## src/rtl/mem_ddr_rw_arbiter_pkg.sv

```systemverilog
// Shared definitions for the DDR read/write burst arbiter: state encoding,
// field widths and the write-streak counter helper.
package mem_ddr_rw_arbiter_pkg;

  localparam int DDR_LEN_W   = 8;
  localparam int BURST_CNT_W = 32;
  localparam int CONSEC_W    = 4;

  typedef enum logic [1:0] {
    ARB_IDLE = 2'd0,
    ARB_WR   = 2'd1,
    ARB_RD   = 2'd2,
    ARB_GAP  = 2'd3
  } arb_state_e;

  function automatic logic [CONSEC_W-1:0] sat_inc(input logic [CONSEC_W-1:0] v);
    return (&v) ? v : v + 1'b1;
  endfunction

endpackage

```

## src/rtl/mem_arb_watchdog.sv

```systemverilog
// Per-burst watchdog: saturating cycle counter with a sticky flag that rises
// on the same edge the counter reaches all-ones.
module mem_arb_watchdog #(
  parameter int CNT_W = 20
) (
  input  logic clk,
  input  logic rst_n,
  input  logic clr,
  input  logic en,
  output logic timeout
);

  logic [CNT_W-1:0] cnt;

  always_ff @(posedge clk or negedge rst_n) begin
    if (!rst_n) begin
      cnt     <= '0;
      timeout <= 1'b0;
    end else begin
      if (clr)
        cnt <= '0;
      else if (en && !(&cnt))
        cnt <= cnt + 1'b1;
      // upper bits all-ones means the count is at max-1 or max: this edge lands on all-ones
      if (en && !clr && (&cnt[CNT_W-1:1]))
        timeout <= 1'b1;
    end
  end

endmodule

```

## src/rtl/mem_ddr_rw_arbiter.sv

```systemverilog
// Arbitrates the single DDR burst port between the write path and the vout
// read path, one whole burst at a time, with a write-streak cap.
module mem_ddr_rw_arbiter
  import mem_ddr_rw_arbiter_pkg::*;
#(
  parameter int ADDR_WIDTH    = 30,
  parameter int MEM_DATA_BITS = 256,
  parameter int WR_MAX_CONSEC = 4,
  parameter int TIMEOUT_BITS  = 20
) (
  input  logic                     ddr_clk_i,
  input  logic                     ddr_rst_n_i,
  input  logic                     wr_ddr_req_i,
  input  logic [DDR_LEN_W-1:0]     wr_ddr_len_i,
  input  logic [ADDR_WIDTH-1:0]    wr_ddr_addr_i,
  input  logic [MEM_DATA_BITS-1:0] wr_ddr_data_i,
  output logic                     wr_ddr_data_req_o,
  output logic                     wr_ddr_finish_o,
  input  logic                     rd_ddr_req_i,
  input  logic [DDR_LEN_W-1:0]     rd_ddr_len_i,
  input  logic [ADDR_WIDTH-1:0]    rd_ddr_addr_i,
  output logic                     rd_ddr_data_valid_o,
  output logic [MEM_DATA_BITS-1:0] rd_ddr_data_o,
  output logic                     rd_ddr_finish_o,
  output logic                     mem_wr_req_o,
  output logic                     mem_rd_req_o,
  output logic [DDR_LEN_W-1:0]     mem_len_o,
  output logic [ADDR_WIDTH-1:0]    mem_addr_o,
  input  logic                     mem_wr_data_req_i,
  input  logic                     mem_wr_finish_i,
  output logic [MEM_DATA_BITS-1:0] mem_wr_data_o,
  input  logic                     mem_rd_data_valid_i,
  input  logic                     mem_rd_finish_i,
  input  logic [MEM_DATA_BITS-1:0] mem_rd_data_i,
  output logic [BURST_CNT_W-1:0]   wr_burst_cnt_o,
  output logic [BURST_CNT_W-1:0]   rd_burst_cnt_o,
  output logic                     timeout_err_o,
  output logic                     spurious_err_o
);

  localparam logic [CONSEC_W-1:0] CONSEC_MAX = CONSEC_W'(WR_MAX_CONSEC);

  typedef struct packed {
    logic [DDR_LEN_W-1:0]  len;
    logic [ADDR_WIDTH-1:0] addr;
  } burst_t;

  arb_state_e          state, state_nxt;
  burst_t              cmd;
  logic [CONSEC_W-1:0] wr_consec;
  logic                wr_grant, rd_grant;
  logic                wr_busy, rd_busy;
  logic                spur_hit;

  assign wr_busy = (state == ARB_WR);
  assign rd_busy = (state == ARB_RD);

  always_ff @(posedge ddr_clk_i or negedge ddr_rst_n_i) begin
    if (!ddr_rst_n_i) state <= ARB_IDLE;
    else              state <= state_nxt;
  end

  always_comb begin
    state_nxt = state;
    wr_grant  = 1'b0;
    rd_grant  = 1'b0;
    case (state)
      ARB_IDLE: begin
        // a pending read only loses to a write while the write streak is under the cap
        if (wr_ddr_req_i && (!rd_ddr_req_i || wr_consec < CONSEC_MAX)) begin
          state_nxt = ARB_WR;
          wr_grant  = 1'b1;
        end else if (rd_ddr_req_i) begin
          state_nxt = ARB_RD;
          rd_grant  = 1'b1;
        end
      end
      ARB_WR:  if (mem_wr_finish_i) state_nxt = ARB_GAP;
      ARB_RD:  if (mem_rd_finish_i) state_nxt = ARB_GAP;
      ARB_GAP: state_nxt = ARB_IDLE;
      default: state_nxt = ARB_IDLE;
    endcase
  end

  always_ff @(posedge ddr_clk_i or negedge ddr_rst_n_i) begin
    if (!ddr_rst_n_i) begin
      mem_wr_req_o <= 1'b0;
      mem_rd_req_o <= 1'b0;
      cmd          <= '0;
    end else begin
      if (wr_grant) begin
        mem_wr_req_o <= 1'b1;
        cmd          <= '{len: wr_ddr_len_i, addr: wr_ddr_addr_i};
      end else if (wr_busy && (mem_wr_data_req_i || mem_wr_finish_i)) begin
        mem_wr_req_o <= 1'b0;
      end
      if (rd_grant) begin
        mem_rd_req_o <= 1'b1;
        cmd          <= '{len: rd_ddr_len_i, addr: rd_ddr_addr_i};
      end else if (rd_busy && (mem_rd_data_valid_i || mem_rd_finish_i)) begin
        mem_rd_req_o <= 1'b0;
      end
    end
  end

  assign mem_len_o  = cmd.len;
  assign mem_addr_o = cmd.addr;

  always_ff @(posedge ddr_clk_i or negedge ddr_rst_n_i) begin
    if (!ddr_rst_n_i)
      wr_consec <= '0;
    else if (state == ARB_IDLE) begin
      if (!rd_ddr_req_i || rd_grant) wr_consec <= '0;
      else if (wr_grant)             wr_consec <= sat_inc(wr_consec);
    end
  end

  assign wr_ddr_data_req_o   = wr_busy & mem_wr_data_req_i;
  assign wr_ddr_finish_o     = wr_busy & mem_wr_finish_i;
  assign rd_ddr_data_valid_o = rd_busy & mem_rd_data_valid_i;
  assign rd_ddr_finish_o     = rd_busy & mem_rd_finish_i;
  assign rd_ddr_data_o       = mem_rd_data_i;
  assign mem_wr_data_o       = wr_ddr_data_i;

  assign spur_hit = ((mem_wr_data_req_i | mem_wr_finish_i) & ~wr_busy) |
                    ((mem_rd_data_valid_i | mem_rd_finish_i) & ~rd_busy);

  always_ff @(posedge ddr_clk_i or negedge ddr_rst_n_i) begin
    if (!ddr_rst_n_i) begin
      wr_burst_cnt_o <= '0;
      rd_burst_cnt_o <= '0;
      spurious_err_o <= 1'b0;
    end else begin
      if (wr_ddr_finish_o) wr_burst_cnt_o <= wr_burst_cnt_o + 1'b1;
      if (rd_ddr_finish_o) rd_burst_cnt_o <= rd_burst_cnt_o + 1'b1;
      if (spur_hit)        spurious_err_o <= 1'b1;
    end
  end

  mem_arb_watchdog #(
    .CNT_W (TIMEOUT_BITS)
  ) u_watchdog (
    .clk     (ddr_clk_i),
    .rst_n   (ddr_rst_n_i),
    .clr     (~(wr_busy | rd_busy)),
    .en      (wr_busy | rd_busy),
    .timeout (timeout_err_o)
  );

endmodule

```

## config.mk

```make
export PLATFORM = ihp-sg13g2
export DESIGN_NAME = mem_ddr_rw_arbiter
export DESIGN_NICKNAME = d
export VERILOG_FILES = /design/src/rtl/mem_ddr_rw_arbiter_pkg.sv /design/src/rtl/mem_arb_watchdog.sv /design/src/rtl/mem_ddr_rw_arbiter.sv
export SDC_FILE = /design/constraint.sdc
export NUM_CORES = 1
export LEC_CHECK = 0
export ABC_CLOCK_PERIOD_IN_PS = 1400
export BUFFER_PORTS_ARGS = -buffer_cell sg13g2_buf_2
export CAP_MARGIN = 10
export CORE_AREA = 20 20 392 395
export CTS_CLUSTER_DIAMETER = 100
export DETAILED_ROUTE_END_ITERATION = 10
export DIE_AREA = 0 0 412 415
export PLACE_DENSITY_LB_ADDON = 0.1
export SETUP_SLACK_MARGIN = 0.1
export SYNTH_ARGS = -nofsm -noshare
export SYNTH_HDL_FRONTEND = slang
export SYNTH_HIERARCHICAL = 1
export SYNTH_SLANG_ARGS = --single-unit
```

## constraint.sdc

```tcl
create_clock -name ddr_clk_i -period 1.4 [get_ports ddr_clk_i]
set_clock_uncertainty 0.05 [all_clocks]
set_input_delay 0.28 -clock ddr_clk_i [delete_from_list [all_inputs] [get_ports ddr_clk_i]]
set_output_delay 0.28 -clock ddr_clk_i [all_outputs]
set_load 0.01 [all_outputs]
```

## ihp-sg13g2_excerpts/config.mk

```make
# Some lines of ihp-sg13g2/config.mk
# A value set with ?= is a default, which the design's own settings replace.
export DONT_USE_CELLS += \
sg13g2_lgcp_1 \
sg13g2_sighold \
sg13g2_slgcp_1 \
sg13g2_dfrbp_2
export CORE_MARGIN ?= 17.5
export PLACE_DENSITY ?= 0.65
export MIN_ROUTING_LAYER    ?= Metal2
export MAX_ROUTING_LAYER    ?= Metal5
```

## ihp-sg13g2_excerpts/tech.lef

```lef
# Some lines of ihp-sg13g2/lef/sg13g2_tech.lef
LAYER Metal1
  TYPE ROUTING ;
  DIRECTION HORIZONTAL ;
  PITCH 0.42 ;
  WIDTH 0.16 ;
END Metal1
LAYER Metal2
  TYPE ROUTING ;
  DIRECTION VERTICAL ;
  PITCH 0.48 ;
  WIDTH 0.20 ;
END Metal2
LAYER Metal3
  TYPE ROUTING ;
  DIRECTION HORIZONTAL ;
  PITCH 0.42 ;
  WIDTH 0.20 ;
END Metal3
LAYER Metal4
  TYPE ROUTING ;
  DIRECTION VERTICAL ;
  PITCH 0.48 ;
  WIDTH 0.20 ;
END Metal4
LAYER Metal5
  TYPE ROUTING ;
  DIRECTION HORIZONTAL ;
  PITCH 0.42 ;
  WIDTH 0.20 ;
END Metal5
# Some lines of ihp-sg13g2/lef/sg13g2_stdcell.lef
SITE CoreSite
  CLASS CORE ;
  SIZE 0.48 BY 3.78 ;
END CoreSite
```

## ihp-sg13g2_excerpts/setRC.tcl

```tcl
# Some lines of ihp-sg13g2/setRC.tcl
# Resistance in kohm and capacitance in pF, per um of wire. Final timing uses extracted values instead.
set_layer_rc -layer Metal2 -resistance 2.53519E-03 -capacitance 1.69121E-04
set_layer_rc -layer Metal3 -resistance 1.54329E-03 -capacitance 1.82832E-04
set_layer_rc -layer Metal4 -resistance 6.31424E-04 -capacitance 1.66454E-04
set_layer_rc -layer Metal5 -resistance 6.84051E-04 -capacitance 8.57431E-05
set_wire_rc -signal -resistance 2.07259E-03 -capacitance 1.73072E-04
set_wire_rc -clock -resistance 2.48603E-03 -capacitance 1.44812E-04
```

## ihp-sg13g2_excerpts/cells.lib

```liberty
/* Excerpt of the cell library that the flow read, with its values unchanged. It holds, for a
   selection of cell families, the type with the most instances after synthesis (run 1). Some cells
   of the worst setup path after synthesis (run 1) are included. Delay tables are given for some
   arcs of that path, cut to the rows and columns near its slews and loads. Where several tables fit
   an arc's edges, the slowest sets its delay; tables that set no delay on this path are left out.
   The other tables are samples, cut to their first index points. Everything else is left out. */
/* ihp-sg13g2/lib/sg13g2_stdcell_typ_1p20V_25C.lib */
library (sg13g2_stdcell_typ_1p20V_25C) {
  delay_model : table_lookup;
  capacitive_load_unit (1,pf);
  leakage_power_unit : "1pW";
  time_unit : "1ns";
  voltage_unit : "1V";
  nom_temperature : 25;
  nom_voltage : 1.2;
  operating_conditions (sg13g2_stdcell_typ_1p20V_25C) {
    process : 1;
    temperature : 25;
    voltage : 1.2;
  }
  power_lut_template (POWER_7x7ds1) {
    variable_1 : input_transition_time;
    variable_2 : total_output_net_capacitance;
  }
  lu_table_template (TIMING_DELAY_7x7ds1) {
    variable_1 : input_net_transition;
    variable_2 : total_output_net_capacitance;
  }
  power_lut_template (passive_POWER_7x1ds1) {
    variable_1 : input_transition_time;
  }
  cell (sg13g2_buf_1) {
    area : 7.2576;
    cell_leakage_power : 110.317;
    pin (X) {
      direction : "output";
      function : "A";
      max_capacitance : 0.3;
      internal_power () {
        related_pin : "A";
        rise_power (POWER_7x7ds1) {
          index_1 ("0.0186, 0.0966, 0.174");
          index_2 ("0.001, 0.0234");
          values ( \
            "0.00571442, 0.00612442", \
            "0.00544305, 0.00577911", \
            "0.00548104, 0.00572757" \
          );
        }
      }
    }
    pin (A) {
      direction : "input";
      capacitance : 0.00226339;
    }
  }
  cell (sg13g2_buf_4) {
    area : 14.5152;
    pin (X) {
      direction : "output";
      function : "A";
      max_capacitance : 1.2;
      timing () {
        related_pin : "A";
        timing_sense : positive_unate;
        timing_type : combinational;
        cell_fall (TIMING_DELAY_7x7ds1) {
          index_1 ("0.0186, 0.0966");
          index_2 ("0.001, 0.0936, 0.156");
          values ( \
            "0.0624446, 0.126646, 0.162059", \
            "0.0998451, 0.165055, 0.200625" \
          );
        }
      }
    }
    pin (A) {
      direction : "input";
      capacitance : 0.00370215;
    }
  }
  cell (sg13g2_dfrbpq_1) {
    area : 48.9888;
    cell_leakage_power : 510.516;
    pin (Q) {
      direction : "output";
      function : "IQ";
      max_capacitance : 0.3;
    }
    pin (CLK) {
      direction : "input";
      capacitance : 0.00276968;
      internal_power () {
        rise_power (passive_POWER_7x1ds1) {
          index_1 ("0.0186, 0.0966, 0.174");
          values ( \
            "0.0110468, 0.0106605, 0.0106869" \
          );
        }
      }
    }
    pin (D) {
      direction : "input";
      capacitance : 0.00141962;
    }
    pin (RESET_B) {
      direction : "input";
      capacitance : 0.00508666;
    }
    ff (IQ,IQN) {
      clear : "RESET_B'";
      clocked_on : "CLK";
      next_state : "D";
    }
  }
  cell (sg13g2_inv_1) {
    area : 5.4432;
    cell_leakage_power : 63.0032;
    pin (Y) {
      direction : "output";
      function : "!(A)";
      max_capacitance : 0.3;
    }
    pin (A) {
      direction : "input";
      capacitance : 0.00286745;
    }
  }
  cell (sg13g2_mux2_1) {
    area : 18.144;
    pin (X) {
      direction : "output";
      function : "(!S*A0)+(S*A1)";
      max_capacitance : 0.3;
      timing () {
        related_pin : "S";
        timing_sense : negative_unate;
        timing_type : combinational;
        when : "(A0 * !A1)";
        cell_fall (TIMING_DELAY_7x7ds1) {
          index_1 ("0.0186, 0.0966");
          index_2 ("0.001, 0.0234, 0.039");
          values ( \
            "0.138607, 0.204684, 0.240811", \
            "0.171992, 0.237997, 0.274246" \
          );
        }
      }
    }
    pin (A0) {
      direction : "input";
      capacitance : 0.00278055;
    }
    pin (A1) {
      direction : "input";
      capacitance : 0.00288461;
    }
    pin (S) {
      direction : "input";
      capacitance : 0.00505031;
    }
  }
  cell (sg13g2_nand3_1) {
    area : 9.072;
    pin (Y) {
      direction : "output";
      function : "!(A*B*C)";
      max_capacitance : 0.3;
      timing () {
        related_pin : "C";
        timing_sense : negative_unate;
        timing_type : combinational;
        cell_fall (TIMING_DELAY_7x7ds1) {
          index_1 ("0.0186, 0.0966");
          index_2 ("0.001, 0.0234, 0.039");
          values ( \
            "0.0571511, 0.192513, 0.285443", \
            "0.0828929, 0.223763, 0.317191" \
          );
        }
      }
    }
    pin (A) {
      direction : "input";
      capacitance : 0.00287977;
    }
    pin (B) {
      direction : "input";
      capacitance : 0.00300949;
    }
    pin (C) {
      direction : "input";
      capacitance : 0.00297917;
    }
  }
  cell (sg13g2_nor3_2) {
    area : 16.3296;
    pin (Y) {
      direction : "output";
      function : "!(A+B+C)";
      max_capacitance : 0.6;
      timing () {
        related_pin : "C";
        timing_sense : negative_unate;
        timing_type : combinational;
        cell_rise (TIMING_DELAY_7x7ds1) {
          index_1 ("0.0186, 0.0966, 0.174");
          index_2 ("0.001, 0.0468, 0.078");
          values ( \
            "0.0462979, 0.253526, 0.390759", \
            "0.0695274, 0.282839, 0.420789", \
            "0.0837911, 0.313448, 0.451341" \
          );
        }
      }
    }
    pin (A) {
      direction : "input";
      capacitance : 0.00575969;
    }
    pin (B) {
      direction : "input";
      capacitance : 0.0057518;
    }
    pin (C) {
      direction : "input";
      capacitance : 0.00557185;
    }
  }
}
```

**Word-level counts from Yosys, hierarchy flattened**

Index checks and enable logic that the tools add are counted.

- $add $sub $neg: 4
- $lt $le $gt $ge: 1
- Equal/unequal tests: 8
- Multiplexer cells: 21
- Bitwise operators: 12
- Reduce and logical (&&, ||, !) cells: 21

Operators by type and width:

| operator | count |
|---|---|
| 2-to-1 mux 38 bit | 2 |
| adder 32 x 1 -> 32 bit (second input constant) | 2 |
| 2-to-1 mux 20 bit | 2 |
| adder 20 x 1 -> 20 bit (second input constant) | 1 |
| AND reduction 20 bit | 1 |
| AND reduction 19 bit | 1 |
| 2-to-1 mux 4 bit | 3 |
| 2-to-1 mux 1 bit | 9 |
| 2-to-1 mux 2 bit | 4 |
| != test 2 bit (second input constant) | 4 |
| one-hot mux 2 bit (4 select lines) | 1 |
| nonzero test 2 bit | 4 |
| AND 1 bit | 6 |
| AND reduction 3 bit | 2 |
| logical AND 1 bit | 5 |
| adder 4 x 1 -> 4 bit (second input constant) | 1 |
| equality test 2 bit (second input constant) | 2 |
| logical OR 1 bit | 4 |
| < comparator 4 x 3 -> 1 bit (second input constant) | 1 |
| OR 1 bit | 4 |
| AND reduction 4 bit | 1 |
| != test 3 bit (second input constant) | 1 |
| equality test 2 x 1 -> 1 bit (second input constant) | 1 |
| logical NOT 1 bit | 2 |
| other kinds (2) | 3 |

- Register bits: 132
- Bits of input ports: 596
- Output and inout bits: 622
- Word-level logic and storage cells: 78

**Depth between registers and ports, before layout**

Gate-level depths: netlist (run 1).

- Depth after elaboration: 8
- Mapped depth: 9
- Gate-level depth less buffers: 6

**Cells and area by module**

The synthesis (run 1) kept the hierarchy.

Modules (own cells, without submodules):

| module | times used | cells an instance | area each (µm²) | seq. area each (µm²) |
|---|---|---|---|---|
| mem_ddr_rw_arbiter | 1 | 969 | 12588.6 | 5437.8 |
| mem_arb_watchdog | 1 | 126 | 2059.3 | 1028.8 |

**Worst setup path before layout (run 1)**

Ideal clock, no wire load.

- Kind: reg2reg
- From: register state[1]
- To: register u_watchdog.cnt[14]
- Library setup time: 122 ps
- Arrival time: 1258 ps
- Required time: 1228 ps
- Setup slack: -30 ps
- Stages on the path, launching flop included: 10
- Path buffers: 3
- Clock period less this slack: 1430 ps
- Cells stage by stage: dfrbpq_1 -> buf_4 -> nor2b_1 -> or2_1 -> nand3_1 -> buf_1 -> or4_1 -> buf_4 -> nor3_2 -> mux2_1

- Longest elaborated chain between the ends: 4
- Elaborated cells on any way between the ends: 6
- Classes of those cells: 3 x eq/ne; 1 x mux; 1 x bitwise; 1 x reduce/logical

Ends and longest elaborated chain:

| item | line | source |
|---|---|---|
| from (decl) | mem_ddr_rw_arbiter.sv:48 | `arb_state_e state, state_nxt;` |
| from (signal assigned) | mem_ddr_rw_arbiter.sv:60 | `else state <= state_nxt;` |
| equality test 2 x 1 -> 1 bit or equality test 2 bit (tied branches) | mem_ddr_rw_arbiter.sv:55, mem_ddr_rw_arbiter.sv:56 |  |
| OR 1 bit (*) | mem_ddr_rw_arbiter.sv:145, mem_ddr_rw_arbiter.sv:146 |  |
| logical AND 1 bit | mem_arb_watchdog.sv:22 | `else if (en && !(&cnt))` |
| != test 2 bit (no source line) | n/a |  |
| to (signal assigned) | mem_arb_watchdog.sv:23 | `cnt <= cnt + 1'b1;` |
| to (decl) | mem_arb_watchdog.sv:13 | `logic [CNT_W-1:0] cnt;` |

Every way passes the cells marked *; elsewhere a longest branch is shown, timed or not.
A chain may end at the register's enable or synchronous reset.

**Worst setup path in the final report (run 1)**

- From: register state[0]
- To: register wr_burst_cnt_o[9]

- Longest elaborated chain between the ends: 2

Ends and longest elaborated chain:

| item | line | source |
|---|---|---|
| equality test 2 x 1 -> 1 bit | mem_ddr_rw_arbiter.sv:55 | `assign wr_busy = (state == ARB_WR);` |
| AND 1 bit | mem_ddr_rw_arbiter.sv:119 | `assign wr_ddr_finish_o = wr_busy & mem_wr_finish_i;` |
| to (signal assigned) | mem_ddr_rw_arbiter.sv:134 | `if (wr_ddr_finish_o) wr_burst_cnt_o <= wr_burst_cnt_o + 1'b1;` |
| to (decl) | mem_ddr_rw_arbiter.sv:35 | `output logic [BURST_CNT_W-1:0] wr_burst_cnt_o,` |

Every way passes these cells.

**The excerpt's cells in the synthesized netlist (run 1)**

Cells by type:

| library cell | count | area of all instances (µm²) |
|---|---|---|
| buf_1 | 528 | 3832.0 |
| dfrbpq_1 | 132 | 6466.5 |
| inv_1 | 58 | 315.7 |
| nand3_1 | 32 | 290.3 |
| mux2_1 | 7 | 127.0 |
| nor3_2 | 6 | 98.0 |
| buf_4 | 3 | 43.5 |
| types not in the excerpt (26) | 329 | 3474.9 |
| total | 1095 | 14648.0 |

**Cell delays on the worst setup path before layout (run 1)**

Ideal clock, no wire load.

- Kind: reg2reg
- Launch clock arrival: 0.0000 ns

Arc by arc:

| library cell | arc | edge in and out | slew at the input (ns) | load capacitance (pF) | cell delay (ns) | arrival at the output (ns) |
|---|---|---|---|---|---|---|
| dfrbpq_1 | CLK -> Q | rise -> rise | 0.0000 | 0.0061 | 0.1622 | 0.1622 |
| buf_4 | A -> X | rise -> rise | 0.0368 | 0.0309 | 0.1050 | 0.2673 |
| nor2b_1 | B_N -> Y | rise -> rise | 0.0481 | 0.0112 | 0.1445 | 0.4118 |
| or2_1 | A -> X | rise -> rise | 0.1109 | 0.0178 | 0.1480 | 0.5598 |
| nand3_1 | C -> Y | rise -> fall | 0.0825 | 0.0022 | 0.0859 | 0.6457 |
| buf_1 | A -> X | fall -> fall | 0.0505 | 0.0218 | 0.1179 | 0.7636 |
| or4_1 | D -> X | fall -> fall | 0.0754 | 0.0036 | 0.1694 | 0.9330 |
| buf_4 | A -> X | fall -> fall | 0.0454 | 0.0248 | 0.0919 | 1.0249 |
| nor3_2 | C -> Y | fall -> rise | 0.0345 | 0.0051 | 0.0697 | 1.0946 |
| mux2_1 | S -> X | rise -> fall | 0.0736 | 0.0014 | 0.1634 | 1.2580 |

- Arrival time: 1.2580 ns
- Required time: 1.2282 ns
- Setup slack: -0.0297 ns

==> metrics.md, run 1 <==
| Metric | Value |
|---|---|
| Lkg Pwr | 7663 nW |
| Post-Syn Area | 14650 µm² |
| Metal4 WL post-DR | 6865 µm |
| Comb power frac | 16.7% |
| IO Port Bufs | 193 |
| Max cap viols | 0 |
| Tap cell count | 0 |
| Largest net degree at the start of global routing | 17 |
| Dpl hpwl | 82920 µm |
| Worst setup margin | 96.42 ps |
| Clock Sinks | 132 |
| Critical path, cell by cell | buf_2 > nand3b_1 > buf_4 > nor3_1 > buf_2 > and2_2 > nand4_1 > xnor2_1 |
| Tmin final | 1304 ps |
| Internal power | 12.40 mW |
| CTS root buffer | buf_16 |
| Worst-path clk slew | 20 ps |
| TritonRoute pass-1 iters | 4 |
| First-pass GRT wire length | 110600 µm |
| Post-synthesis sequential area ratio | 44.15% |
| Number of synthesized register bits | 132 |
| H-tree depth | 5 |
| Syn Inst Count | 1095 |
| Final hold vios | 0 |
| Final net count | 1547 |
| Clock buffer depth | 3 |
| Violated checks | max-fanout violations |
| Worst-skew pair later-pin latency | 290 ps |
| Post-synthesis compound-gate area fraction | 7.360% |
| Chip Width | 412 µm |
| Stages on worst setup path | 8 |
| Smallest hold slack | 118.4 ps |
| Diode count | 0 |
| Clock share of power | 43.1% |
| GPL Wtd Cong | 0.7379 |
| WHS Path Cells | 3 |
| Mux contribution to synthesized area | 0.8671% |
| CP endpoint kind | flip-flop |
| Tcrit/Tclk final | 93.11% |
| Detailed-route via count | 6175 |
| Syn_nets | 1691 |
| RSZ-0062 raised after global routing | yes |
| Power per cell area | 979.3 nW/µm² |
| Most used cell, CP | buf_2 |
| Pre-CTS setup slack | -153.1 ps |
| Routed Metal3 length | 44930 µm |
| Bufs and invs on worst path | 3 |
| Worst vdd ir | 0.01193 V |
| Hold crit path type | input port to flip-flop |
| Initial DRC count | 188 |
| Worst reg-to-reg path cell count | 8 |
| Post-route antenna net violation count | 0 |
| DRT Metal2 WL | 38870 µm |
| Xor/xnor share of the synthesized area | 6.342% |
| Max Clock Freq | 0.7671 GHz |
| CP startpoint kind | flip-flop |
| Flop2flop setup slack | 100 ps |
| Via density | 6.480 |
| Worst slew margin | 89.68% |
| Net Sw Frac | 22.18% |
| DRC Markers | 0 |
| Core ar. | 137600 µm² |
| Die area | 171000 µm² |
| Worst EP required | 1520 ps |
| CP Class | flip-flop to flip-flop |
| Crit path largest cell delay | 200 ps |
| Pins over their slew limit | 0 |
| Overall power | 15.95 mW |
| Max-fanout violation count | 1 |
| Measured slew at the worst slew-check pin | 258.7 ps |
| Crit-path leading delay family | simple AND/OR/NAND/NOR gates |
| Max Fanout on Critical Path | 4 |
| Setup TNS | 0 ps |
| WL per Instance | 96.74 µm |
| WL final | 92200 µm |
| Syn-to-layout area delta | 11.16% |
| Gr ovfl total | 0 |
| Slowest cell on the critical path | dfrbpq_2 |
| Row count | 98 |
| Initial antenna violation count | 0 |
| Share of power burned in registers | 40.2% |
| Distinct cells, synth | 33 |
| Share of layout cells above drive strength 1 | 35.68% |
| Simple-Gate Fraction of Synth Area | 12.08% |
| CTS Buf Count | 49 |
| Critical Path AT | 1420 ps |
| Sw Pwr | 3.537 mW |
| Synth Warn # | 4 |
| Synthesized area per cell | 13.38 µm² |
| Boundary Pins | 1218 |
| Vias in the first global route | 7015 |
| Initial Utilization | 10.64% |
| All-Layer GR Usage | 6.796% |
| Largest family of logic cells by synthesized area | buffers and inverters |
| CTS tree | done |
| Outcome | finished with violations |
| Die span in y | 415 µm |
| Post-layout util | 11.83% |
| Setup-failing EPs final | 0 |
## logic make-up (layout without fill, tap and decap cells)
kind of cell / count (synthesis) / in the layout
compound gates: 110 / 110
simple gates: 185 / 185
xor+xnor: 64 / 64
mux: 7 / 7
flops: 132 / 132
buf+inv: 597 / 455
## power by group through the flow
stage | clock network [mW] | registers [mW] | logic, mW
finish | 6.88 | 6.40 | 2.66
global route | 7.22 | 6.45 | 2.97
CTS | 7.02 | 6.41 | 2.66
detailed placement | 0 | 6.44 | 2.59
global placement | 0 | 6.47 | 2.65
floorplan | 0 | 6.54 | 1.47
## cell type report
cell class	instances	area [µm²]
timing repair buffer	344	3199
clock inverter	4	21.77
sequential	132	6477
clock buffer	49	2223
multi-input combinational	366	4032
inverter	58	332.0
fill	10290	121300
## registers in the layout, summed over array words and instances (netlist names), 2 cells and up
name and flops:
wr_burst_cnt_o 32, wr_consec 4, mem_len_o 8, state 2, mem_addr_o 30, rd_burst_cnt_o 32
u_watchdog/cnt 20
## routing by layer
layer / part of all wire, % / up-vias / GRT usage (%)
Metal4: 7.4 / 18 / 2.338
Metal3: 49 / 258 / 12.09
Metal2: 42 / 3053 / 12.64
Metal1: - / 2846 / -
Metal5: 1.7 / - / 0.3194
## through the flow
stage          std cells  area, µm²
3_5_place_dp         879      13630
2_1_floorplan       1095      14670
4_1_cts              938      16040
6_report             953      16280
5_1_grt              953      16280
3_3_place_gp         879      13630
## synth_stat cells
master | count | area [µm²]
nor2b_1 | 14 | 127.0
buf_1 | 528 | 3832
nor3_2 | 6 | 97.98
xnor2_1 | 49 | 711.2
nand2_1 | 29 | 210.5
dfrbpq_1 | 132 | 6467
buf_2 | 7 | 63.50
xor2_1 | 15 | 217.7
a21oi_1 | 12 | 108.9
nand3_1 | 32 | 290.3
or4_1 | 2 | 29.03
inv_1 | 58 | 315.7
nor3_1 | 17 | 154.2
and2_1 | 8 | 72.58
or3_1 | 3 | 38.10
a21oi_2 | 1 | 14.52
buf_8 | 1 | 23.59
mux2_1 | 7 | 127.0
and4_1 | 6 | 87.09
and3_1 | 5 | 63.50
a22oi_1 | 40 | 433.9
nand3b_1 | 1 | 12.70
nor4_2 | 2 | 43.55
or2_1 | 5 | 45.36
buf_4 | 3 | 43.55
nor2_1 | 27 | 196.0
a21o_1 | 1 | 12.70
or2_2 | 1 | 10.89
o21ai_1 | 56 | 508.0
nand4_1 | 22 | 239.5
nor4_1 | 2 | 21.77
nand2b_1 | 2 | 18.14
nor2_2 | 1 | 10.89
## cells in the final DEF, fill, tap and decap left out, types with 15 or more instances in the layout
| master | n |
|---|---|
| dfrbpq_1 | 126 |
| nand4_1 | 22 |
| nor2_1 | 23 |
| buf_16 | 50 |
| xor2_1 | 15 |
| nand2_1 | 27 |
| a22oi_1 | 40 |
| nand3_1 | 32 |
| inv_1 | 59 |
| buf_1 | 99 |
| xnor2_1 | 49 |
| buf_2 | 220 |
| o21ai_1 | 56 |
## worst paths after layout
kind                                                  end                      from
min reg2reg                      wr_consec[3]$_DFFE_PN0P_  wr_consec[3]$_DFFE_PN0P_
min                            mem_addr_o[19]$_DFFE_PN0P_         rd_ddr_addr_i[19]
max reg2reg                 wr_burst_cnt_o[9]$_DFFE_PN0P_      state[0]$_DFFE_PN0P_
max in group asynchronous        mem_len_o[5]$_DFFE_PN0P_               ddr_rst_n_i
max                         wr_burst_cnt_o[9]$_DFFE_PN0P_      state[0]$_DFFE_PN0P_
min in group asynchronous  rd_burst_cnt_o[12]$_DFFE_PN0P_               ddr_rst_n_i
## what timing repair did
action                     4_1_cts  5_1_grt
gates resized for setup         18       31
setup buffers                    6       15
hold buffers                     0        0
setup endpoints to repair       34       82
pin swaps                        6       24
## worst register-to-register path, stage delays in order (launching register included)
cell and delay [ps]:
dfrbpq_2 200, buf_2 80, nand3b_1 120, buf_4 120, nor3_1 110, buf_2 120
and2_2 140, nand4_1 130, xnor2_1 120
Power figures use the tool's default switching activity.
==> inputs of run 2 (changes only) <==
==> constraint.sdc (replaced) <==
create_clock -name ddr_clk_i -period 1.4 [get_ports ddr_clk_i]
set_clock_uncertainty 0.05 [all_clocks]
set_input_delay 0.21 -clock ddr_clk_i [delete_from_list [all_inputs] [get_ports ddr_clk_i]]
set_output_delay 0.21 -clock ddr_clk_i [all_outputs]
set_load 0.01 [all_outputs]
==> metrics.md, run 2 (synthesized netlist as in run 1, its figures left out) <==
| Metric | Value |
|---|---|
| Lkg Pwr | 7660 nW (was 7663 nW) |
| Setup crit end | u_watchdog/cnt[18]$_DFFE_PN0P_ (was wr_burst_cnt_o[9]$_DFFE_PN0P_) |
| Worst slew margin | 89.05% (was 89.68%) |
| Critical path origin | state[1]$_DFFE_PN0P_ (was state[0]$_DFFE_PN0P_) |
| Via density | 6.520 (was 6.480) |
| Fillers | 10290 (about the same) |
| Initial antenna violation count | 0 (unchanged) |
| Worst-path clk slew | 20 ps (about the same) |
| Slowest cell on the critical path | dfrbpq_2 (unchanged) |
| Max-fanout violation count | 1 (unchanged) |
| Overall power | 15.96 mW (was 15.95 mW) |
| Bufs and invs on worst path | 3 (unchanged) |
| CP Class | flip-flop to flip-flop (unchanged) |
| CP endpoint kind | flip-flop (unchanged) |
| TritonRoute pass-1 iters | 4 (unchanged) |
| WL final | 92480 µm (was 92200 µm) |
| Dpl cells | 882 (was 879) |
| Setup TNS | 0 ps (unchanged) |
| Die area | 171000 µm² (unchanged) |
| Violated checks | max-fanout violations (unchanged) |
| Initial DRC count | 242 (was 188) |
| Initial Utilization | 10.64% (unchanged) |
| Chip Width | 412 µm (unchanged) |
| Flop2flop setup slack | 120 ps (was 100 ps) |
| Hold crit path type | input port to flip-flop (unchanged) |
| GPL Wtd Cong | 0.7322 (was 0.7379) |
| R2r endpoint | u_watchdog/cnt[18]$_DFFE_PN0P_ (was wr_burst_cnt_o[9]$_DFFE_PN0P_) |
| Syn-to-layout area delta | 11.70% (was 11.16%) |
| CTS root buffer | buf_16 (unchanged) |
| Tap cell count | 0 (unchanged) |
| Min-delay src | rd_ddr_len_i[2] (was rd_ddr_addr_i[19]) |
| Tmin final | 1284 ps (was 1304 ps) |
| Diode count | 0 (unchanged) |
| Stages on worst setup path | 9 (was 8) |
| Crit path largest cell delay | 190 ps (was 200 ps) |
| Commonest non-fill, non-tap cell in the layout | buf_2 (unchanged) |
| DRC Markers | 0 (unchanged) |
| Share of layout cells above drive strength 1 | 35.10% (was 35.68%) |
| Worst vdd ir | 0.01102 V (was 0.01193 V) |
| Final net count | 1557 (was 1547) |
| Final Non-Filler Cells | 963 (was 953) |
| Worst EP required | 1520 ps (about the same) |
| Largest net degree at the start of global routing | 17 (unchanged) |
| All-Layer GR Usage | 6.810% (was 6.796%) |
| Worst reg-to-reg path cell count | 9 (was 8) |
| Row count | 98 (unchanged) |
| Most frequent cells in the layout | buf_2, dfrbpq_1, buf_1, inv_1, o21ai_1 (unchanged) |
| Clock Sinks | 132 (unchanged) |
| Boundary Pins | 1218 (unchanged) |
| Core ar. | 137600 µm² (unchanged) |
| Pins over their slew limit | 0 (unchanged) |
| Smallest hold slack | 45.76 ps (was 118.4 ps) |
| Measured slew at the worst slew-check pin | 274.5 ps (was 258.7 ps) |
| H-tree depth | 5 (unchanged) |
| Final hold vios | 0 (unchanged) |
| Die span in y | 415 µm (unchanged) |
| Outcome | finished with violations (unchanged) |
| Clock buffer depth | 3 (unchanged) |
| Setup-failing EPs final | 0 (unchanged) |
| Max cap viols | 0 (unchanged) |
| Crit-path leading delay family | simple AND/OR/NAND/NOR gates (unchanged) |
| Power per cell area | 975.5 nW/µm² (was 979.3 nW/µm²) |
| Max Clock Freq | 0.7787 GHz (was 0.7671 GHz) |
| Vias in the first global route | 7078 (was 7015) |
| Max Fanout on Critical Path | 6 (was 4) |
| Post-layout util | 11.89% (was 11.83%) |
| Detailed-route via count | 6279 (was 6175) |
| CP startpoint kind | flip-flop (unchanged) |
| First-pass GRT wire length | 110900 µm (was 110600 µm) |
| Tcrit/Tclk final | 91.73% (was 93.11%) |
| Critical Path AT | 1410 ps (was 1420 ps) |
| IO Port Bufs | 193 (unchanged) |
| RSZ-0062 raised after global routing | yes (unchanged) |
| WL per Instance | 96.03 µm (was 96.74 µm) |
| CTS tree | done (unchanged) |
| Critical path, cell by cell | buf_1 > nor2b_2 > or2_1 > nand3_1 > buf_4 > buf_1 > nor2_2 > nand3_1 > mux2_1 (was buf_2 > nand3b_1 > buf_4 > nor3_1 > buf_2 > and2_2 > nand4_1 > xnor2_1) |
| Dpl hpwl | 82690 µm (was 82920 µm) |
| Worst-skew pair later-pin latency | 300 ps (was 290 ps) |
| Gr ovfl total | 0 (unchanged) |
| Post-route antenna net violation count | 0 (unchanged) |
| CTS Buf Count | 49 (unchanged) |
| Reg2reg start | state[1]$_DFFE_PN0P_ (was state[0]$_DFFE_PN0P_) |
==> run 2: cell count changes in the layout (fill, tap and decap cells not counted), sizes merged <==
| cell | before | now |
|---|---|---|
| buf | 393 | 399 |
| dlygate4sd3 | 0 | 4 |
==> run 2: cell type report <==
| class | instances | area, µm² | area share [%] |
|---|---|---|---|
| Sequential cell | 132 | 6477 | 39.58 |
| Timing Repair Buffer | 354 | 3282 | 20.06 |
| Inverter | 58 | 319.3 | 1.951 |
| Clock buffer | 49 | 2223 | 13.58 |
| Clock inverter | 4 | 21.77 | 0.1331 |
| Multi-Input combinational cell | 366 | 4041 | 24.69 |
==> run 2: worst min path at each step <==
stage	slack, ps	depth (start not counted)	endpoint
after global routing	30	3	mem_addr_o[8]$_DFFE_PN0P_
after detailed placement	220	1	rd_burst_cnt_o[31]$_DFFE_PN0P_
after global placement	220	1	rd_burst_cnt_o[31]$_DFFE_PN0P_
final	50	3	mem_len_o[2]$_DFFE_PN0P_
after CTS	20	3	mem_addr_o[8]$_DFFE_PN0P_
after floorplan	210	1	wr_consec[3]$_DFFE_PN0P_
==> run 2: through the flow <==
stage / worst slack, ps / instance area [µm²]
after floorplan: 62.11 / 14670
after global placement: 1.905 / 13680
after detailed placement: 2.820 / 13680
after CTS: 63.17 / 16050
after global routing: 54.42 / 16360
final: 115.8 / 16360
==> run 2: layer usage <==
metal	track usage, %	wire length, µm	vias to the layer above
Metal5	0.4397	1620	-
Metal3	12.02	45110	272
Metal4	2.549	7434	24
Metal1	-	-	2878
Metal2	12.43	38310	3105
==> run 2: tightest hold or removal path, delay by kind of cell <==
kind,cells,cell delay [ps]
AO/OA/AOI/OAI,1,50
buffers and inverters,2,90
==> run 2: timing repair <==
action	in CTS	in global routing
setup endpoints to repair	38	80
hold endpoints to repair	2	0
resized for setup	8	36
cloned	0	0
pin swaps	4	19
setup buffers	3	21
hold buffers	4	0
==> run 2: report_power, final <==
group	internal, mW	switching [mW]	total [mW]
clock network	5.07	1.82	6.90
registers	6.13	0.283	6.41
logic	1.17	1.48	2.65
total	12.4	3.58	16.0
==> inputs of run 3 (changes only) <==
--- a/config.mk
+++ b/config.mk
@@ -8,13 +8,12 @@
 export ABC_CLOCK_PERIOD_IN_PS = 1400
 export BUFFER_PORTS_ARGS = -buffer_cell sg13g2_buf_2
 export CAP_MARGIN = 10
-export CORE_AREA = 20 20 392 395
+export CORE_AREA = 20 20 393 396
 export CTS_CLUSTER_DIAMETER = 100
 export DETAILED_ROUTE_END_ITERATION = 10
-export DIE_AREA = 0 0 412 415
+export DIE_AREA = 0 0 413 416
 export PLACE_DENSITY_LB_ADDON = 0.1
 export SETUP_SLACK_MARGIN = 0.1
 export SYNTH_ARGS = -nofsm -noshare
 export SYNTH_HDL_FRONTEND = slang
-export SYNTH_HIERARCHICAL = 1
 export SYNTH_SLANG_ARGS = --single-unit
==> metrics.md, run 3 <==
| Metric | Value |
|---|---|
| WL final | 110600 µm (was 92480 µm) |
| Max-fanout violation count | 1 (unchanged) |
| Max Clock Freq | 0.8129 GHz (was 0.7787 GHz) |
| Most common cell in the synthesized netlist | buf_1 (unchanged) |
| CP endpoint kind | flip-flop (unchanged) |
| Internal power | 12.47 mW (was 12.37 mW) |
| Pins over their slew limit | 0 (unchanged) |
| Commonest non-fill, non-tap cell in the layout | buf_2 (unchanged) |
| H-tree depth | 5 (unchanged) |
| Largest net degree at the start of global routing | 17 (unchanged) |
| Lkg Pwr | 7648 nW (was 7660 nW) |
| Metal4 WL post-DR | 5433 µm (was 7434 µm) |
| Distinct cells, synth | 33 (unchanged) |
| Worst EP required | 1540 ps (was 1520 ps) |
| Most frequent cells in the layout | buf_2, dfrbpq_1, nand2_1, buf_1, nand3_1 (was buf_2, dfrbpq_1, buf_1, inv_1, o21ai_1) |
| Final hold vios | 0 (unchanged) |
| Clock share of power | 42.3% (was 43.2%) |
| DRC Markers | 0 (unchanged) |
| Syn_nets | 1748 (was 1691) |
| Yosys top cell by area | dfrbpq_1 (unchanged) |
| Comb power frac | 18.4% (was 16.6%) |
| RSZ-0062 raised after global routing | yes (unchanged) |
| WHS Path Cells | 3 (unchanged) |
| Worst vdd ir | 0.009310 V (was 0.01102 V) |
| Boundary Pins | 1218 (unchanged) |
| CTS tree | done (unchanged) |
| Min-delay src | wr_ddr_addr_i[20] (was rd_ddr_len_i[2]) |
| Die area | 171800 µm² (was 171000 µm²) |
| Top sig layer | Metal5 (unchanged) |
| Core ar. | 138000 µm² (was 137600 µm²) |
| WL per Instance | 109.9 µm (was 96.03 µm) |
| Tcrit/Tclk final | 87.87% (was 91.73%) |
| Share of layout cells above drive strength 1 | 34.10% (was 35.10%) |
| Critical path origin | u_watchdog.cnt[2]$_DFFE_PN0P_ (was state[1]$_DFFE_PN0P_) |
| Chip Width | 413 µm (was 412 µm) |
| Reg2reg start | u_watchdog.cnt[2]$_DFFE_PN0P_ (was state[1]$_DFFE_PN0P_) |
| Top post-synthesis cells by area | dfrbpq_1, buf_1, nand3_1 (was dfrbpq_1, buf_1, xnor2_1) |
| Clock Sinks | 132 (unchanged) |
| GPL Wtd Cong | 0.6500 (was 0.7322) |
| Detailed-route via count | 6758 (was 6279) |
| Tap cell count | 0 (unchanged) |
| Row count | 98 (unchanged) |
| Smallest hold slack | 41.20 ps (was 45.76 ps) |
| Hold crit path type | input port to flip-flop (unchanged) |
| Critical Path AT | 1370 ps (was 1410 ps) |
| Routed Metal3 length | 61790 µm (was 45110 µm) |
| Post-synthesis sequential area ratio | 42.38% (was 44.15%) |
| Yosys top cell area share | 42.38% (was 44.15%) |
| Number of synthesized register bits | 132 (unchanged) |
| Final net count | 1600 (was 1557) |
| Worst-skew pair later-pin latency | 300 ps (about the same) |
| First-pass GRT wire length | 130200 µm (was 110900 µm) |
| Setup-failing EPs final | 0 (unchanged) |
| Power per cell area | 974.9 nW/µm² (was 975.5 nW/µm²) |
| Gr ovfl total | 0 (unchanged) |
| Share of power burned in registers | 39.3% (was 40.2%) |
| Syn-to-layout area delta | 10.56% (was 11.70%) |
| Synthesized area per cell | 13.24 µm² (was 13.38 µm²) |
| Setup TNS | 0 ps (unchanged) |
| Syn Inst Count | 1152 (was 1095) |
| TritonRoute pass-1 iters | 4 (unchanged) |
| Post-Syn Area | 15260 µm² (was 14650 µm²) |
| Max Fanout on Critical Path | 3 (was 6) |
| Max cap viols | 0 (unchanged) |
| Hold_buf cts | 0 (was 4) |
| Synth Warn # | 1 (was 4) |
| Top cells by count, synth | buf_1, dfrbpq_1, nand2_1, nand3_1, xnor2_1 (was buf_1, dfrbpq_1, inv_1, o21ai_1, xnor2_1) |
| Sw Pwr | 3.968 mW (was 3.581 mW) |
| Dominant synthesized flop cell | dfrbpq_1 (unchanged) |
| Diode count | 0 (unchanged) |
| Die span in y | 416 µm (was 415 µm) |
| Initial DRC count | 318 (was 242) |
| Worst-path clk slew | 20 ps (about the same) |
| All-Layer GR Usage | 8.195% (was 6.810%) |
| Clock buffer depth | 3 (unchanged) |
| DRT Metal2 WL | 41980 µm (was 38310 µm) |
| Dpl hpwl | 99980 µm (was 82690 µm) |
| CTS Buf Count | 49 (unchanged) |
| Final Non-Filler Cells | 1006 (was 963) |
| CP Class | flip-flop to flip-flop (unchanged) |
| Measured slew at the worst slew-check pin | 311.2 ps (was 274.5 ps) |
| Initial Utilization | 11.06% (was 10.64%) |
| Tmin final | 1230 ps (was 1284 ps) |
| CP startpoint kind | flip-flop (unchanged) |
| Post-route antenna net violation count | 0 (unchanged) |
| Dpl cells | 924 (was 882) |
| IO Port Bufs | 193 (unchanged) |
| Violated checks | max-fanout violations (unchanged) |
| Initial antenna violation count | 4 (was 0) |
| CTS root buffer | buf_16 (unchanged) |
| Outcome | finished with violations (unchanged) |
| Worst slew margin | 87.59% (was 89.05%) |
| Vias in the first global route | 7560 (was 7078) |
| Net Sw Frac | 24.13% (was 22.43%) |
| Via density | 6.718 (was 6.520) |
| Worst reg-to-reg path cell count | 5 (was 9) |
run 3: stage by stage:
stage | setup slack [ps] | cell area (µm²) | utilization, % | total power [mW]
2_1_floorplan | 173.9 | 15260 | - | 8.095
3_3_place_gp | 41.63 | 14060 | 10.19 | 9.439
3_5_place_dp | 32.11 | 14060 | 10.19 | 9.396
4_1_cts | 44.24 | 16460 | 11.93 | 16.60
5_1_grt | 49.63 | 16870 | 12.23 | 17.23
6_report | 169.8 | 16870 | 12.23 | 16.45
run 3: layout make-up:
class | count | area (µm²)
Timing Repair Buffer | 354 | 3311
Multi-Input combinational cell | 451 | 4741
Sequential cell | 132 | 6477
Clock inverter | 4 | 21.77
Fill cell | 10310 | 121100
Clock buffer | 49 | 2223
Inverter | 16 | 94.35
run 3: repair_timing:
action | 4_1_cts | 5_1_grt
resized for setup | 17 | 47
endpoints found under the setup margin | 63 | 85
pin swaps | 6 | 25
setup buffers | 9 | 20
run 3: worst max-delay path, cell delays in order, from the launching register on:
cell,delay (ps)
dfrbpq_1,180
nand3_1,200
buf_1,130
or3_1,160
nor3_1,200
mux2_1,200
run 3: power groups by stage:
stage / clock network [mW] / registers (mW) / logic (mW)
global placement: 0 / 6.49 / 2.95
detailed placement: 0 / 6.48 / 2.92
finish: 6.96 / 6.46 / 3.03
CTS: 7.11 / 6.46 / 3.03
floorplan: 0 / 6.53 / 1.56
global route: 7.33 / 6.51 / 3.40
run 3: cell families (layout without fill, tap and decap cells):
kind of cell	after synthesis	count (layout)	share of synthesized area (%)
compound gates	41	41	2.675
xor+xnor	65	65	6.184
buf+inv	569	423	27.59
simple gates	344	344	21.05
mux	1	1	0.1189
flops	132	132	42.38
run 3: final timing paths:
check / slack [ps] / to
max in group asynchronous: 690 / mem_addr_o[28]$_DFFE_PN0P_
min in group asynchronous: 130 / wr_burst_cnt_o[11]$_DFFE_PN0P_
min reg2reg: 220 / rd_burst_cnt_o[31]$_DFFE_PN0P_
max reg2reg: 170 / u_watchdog.cnt[11]$_DFFE_PN0P_
min: 40 / mem_addr_o[20]$_DFFE_PN0P_
max: 170 / u_watchdog.cnt[11]$_DFFE_PN0P_
run 3: routing by layer:
layer,global-route usage [%],vias up
Metal1,-,3063
Metal2,13.65,3406
Metal3,16.66,265
Metal4,1.834,24
Metal5,0.3498,-
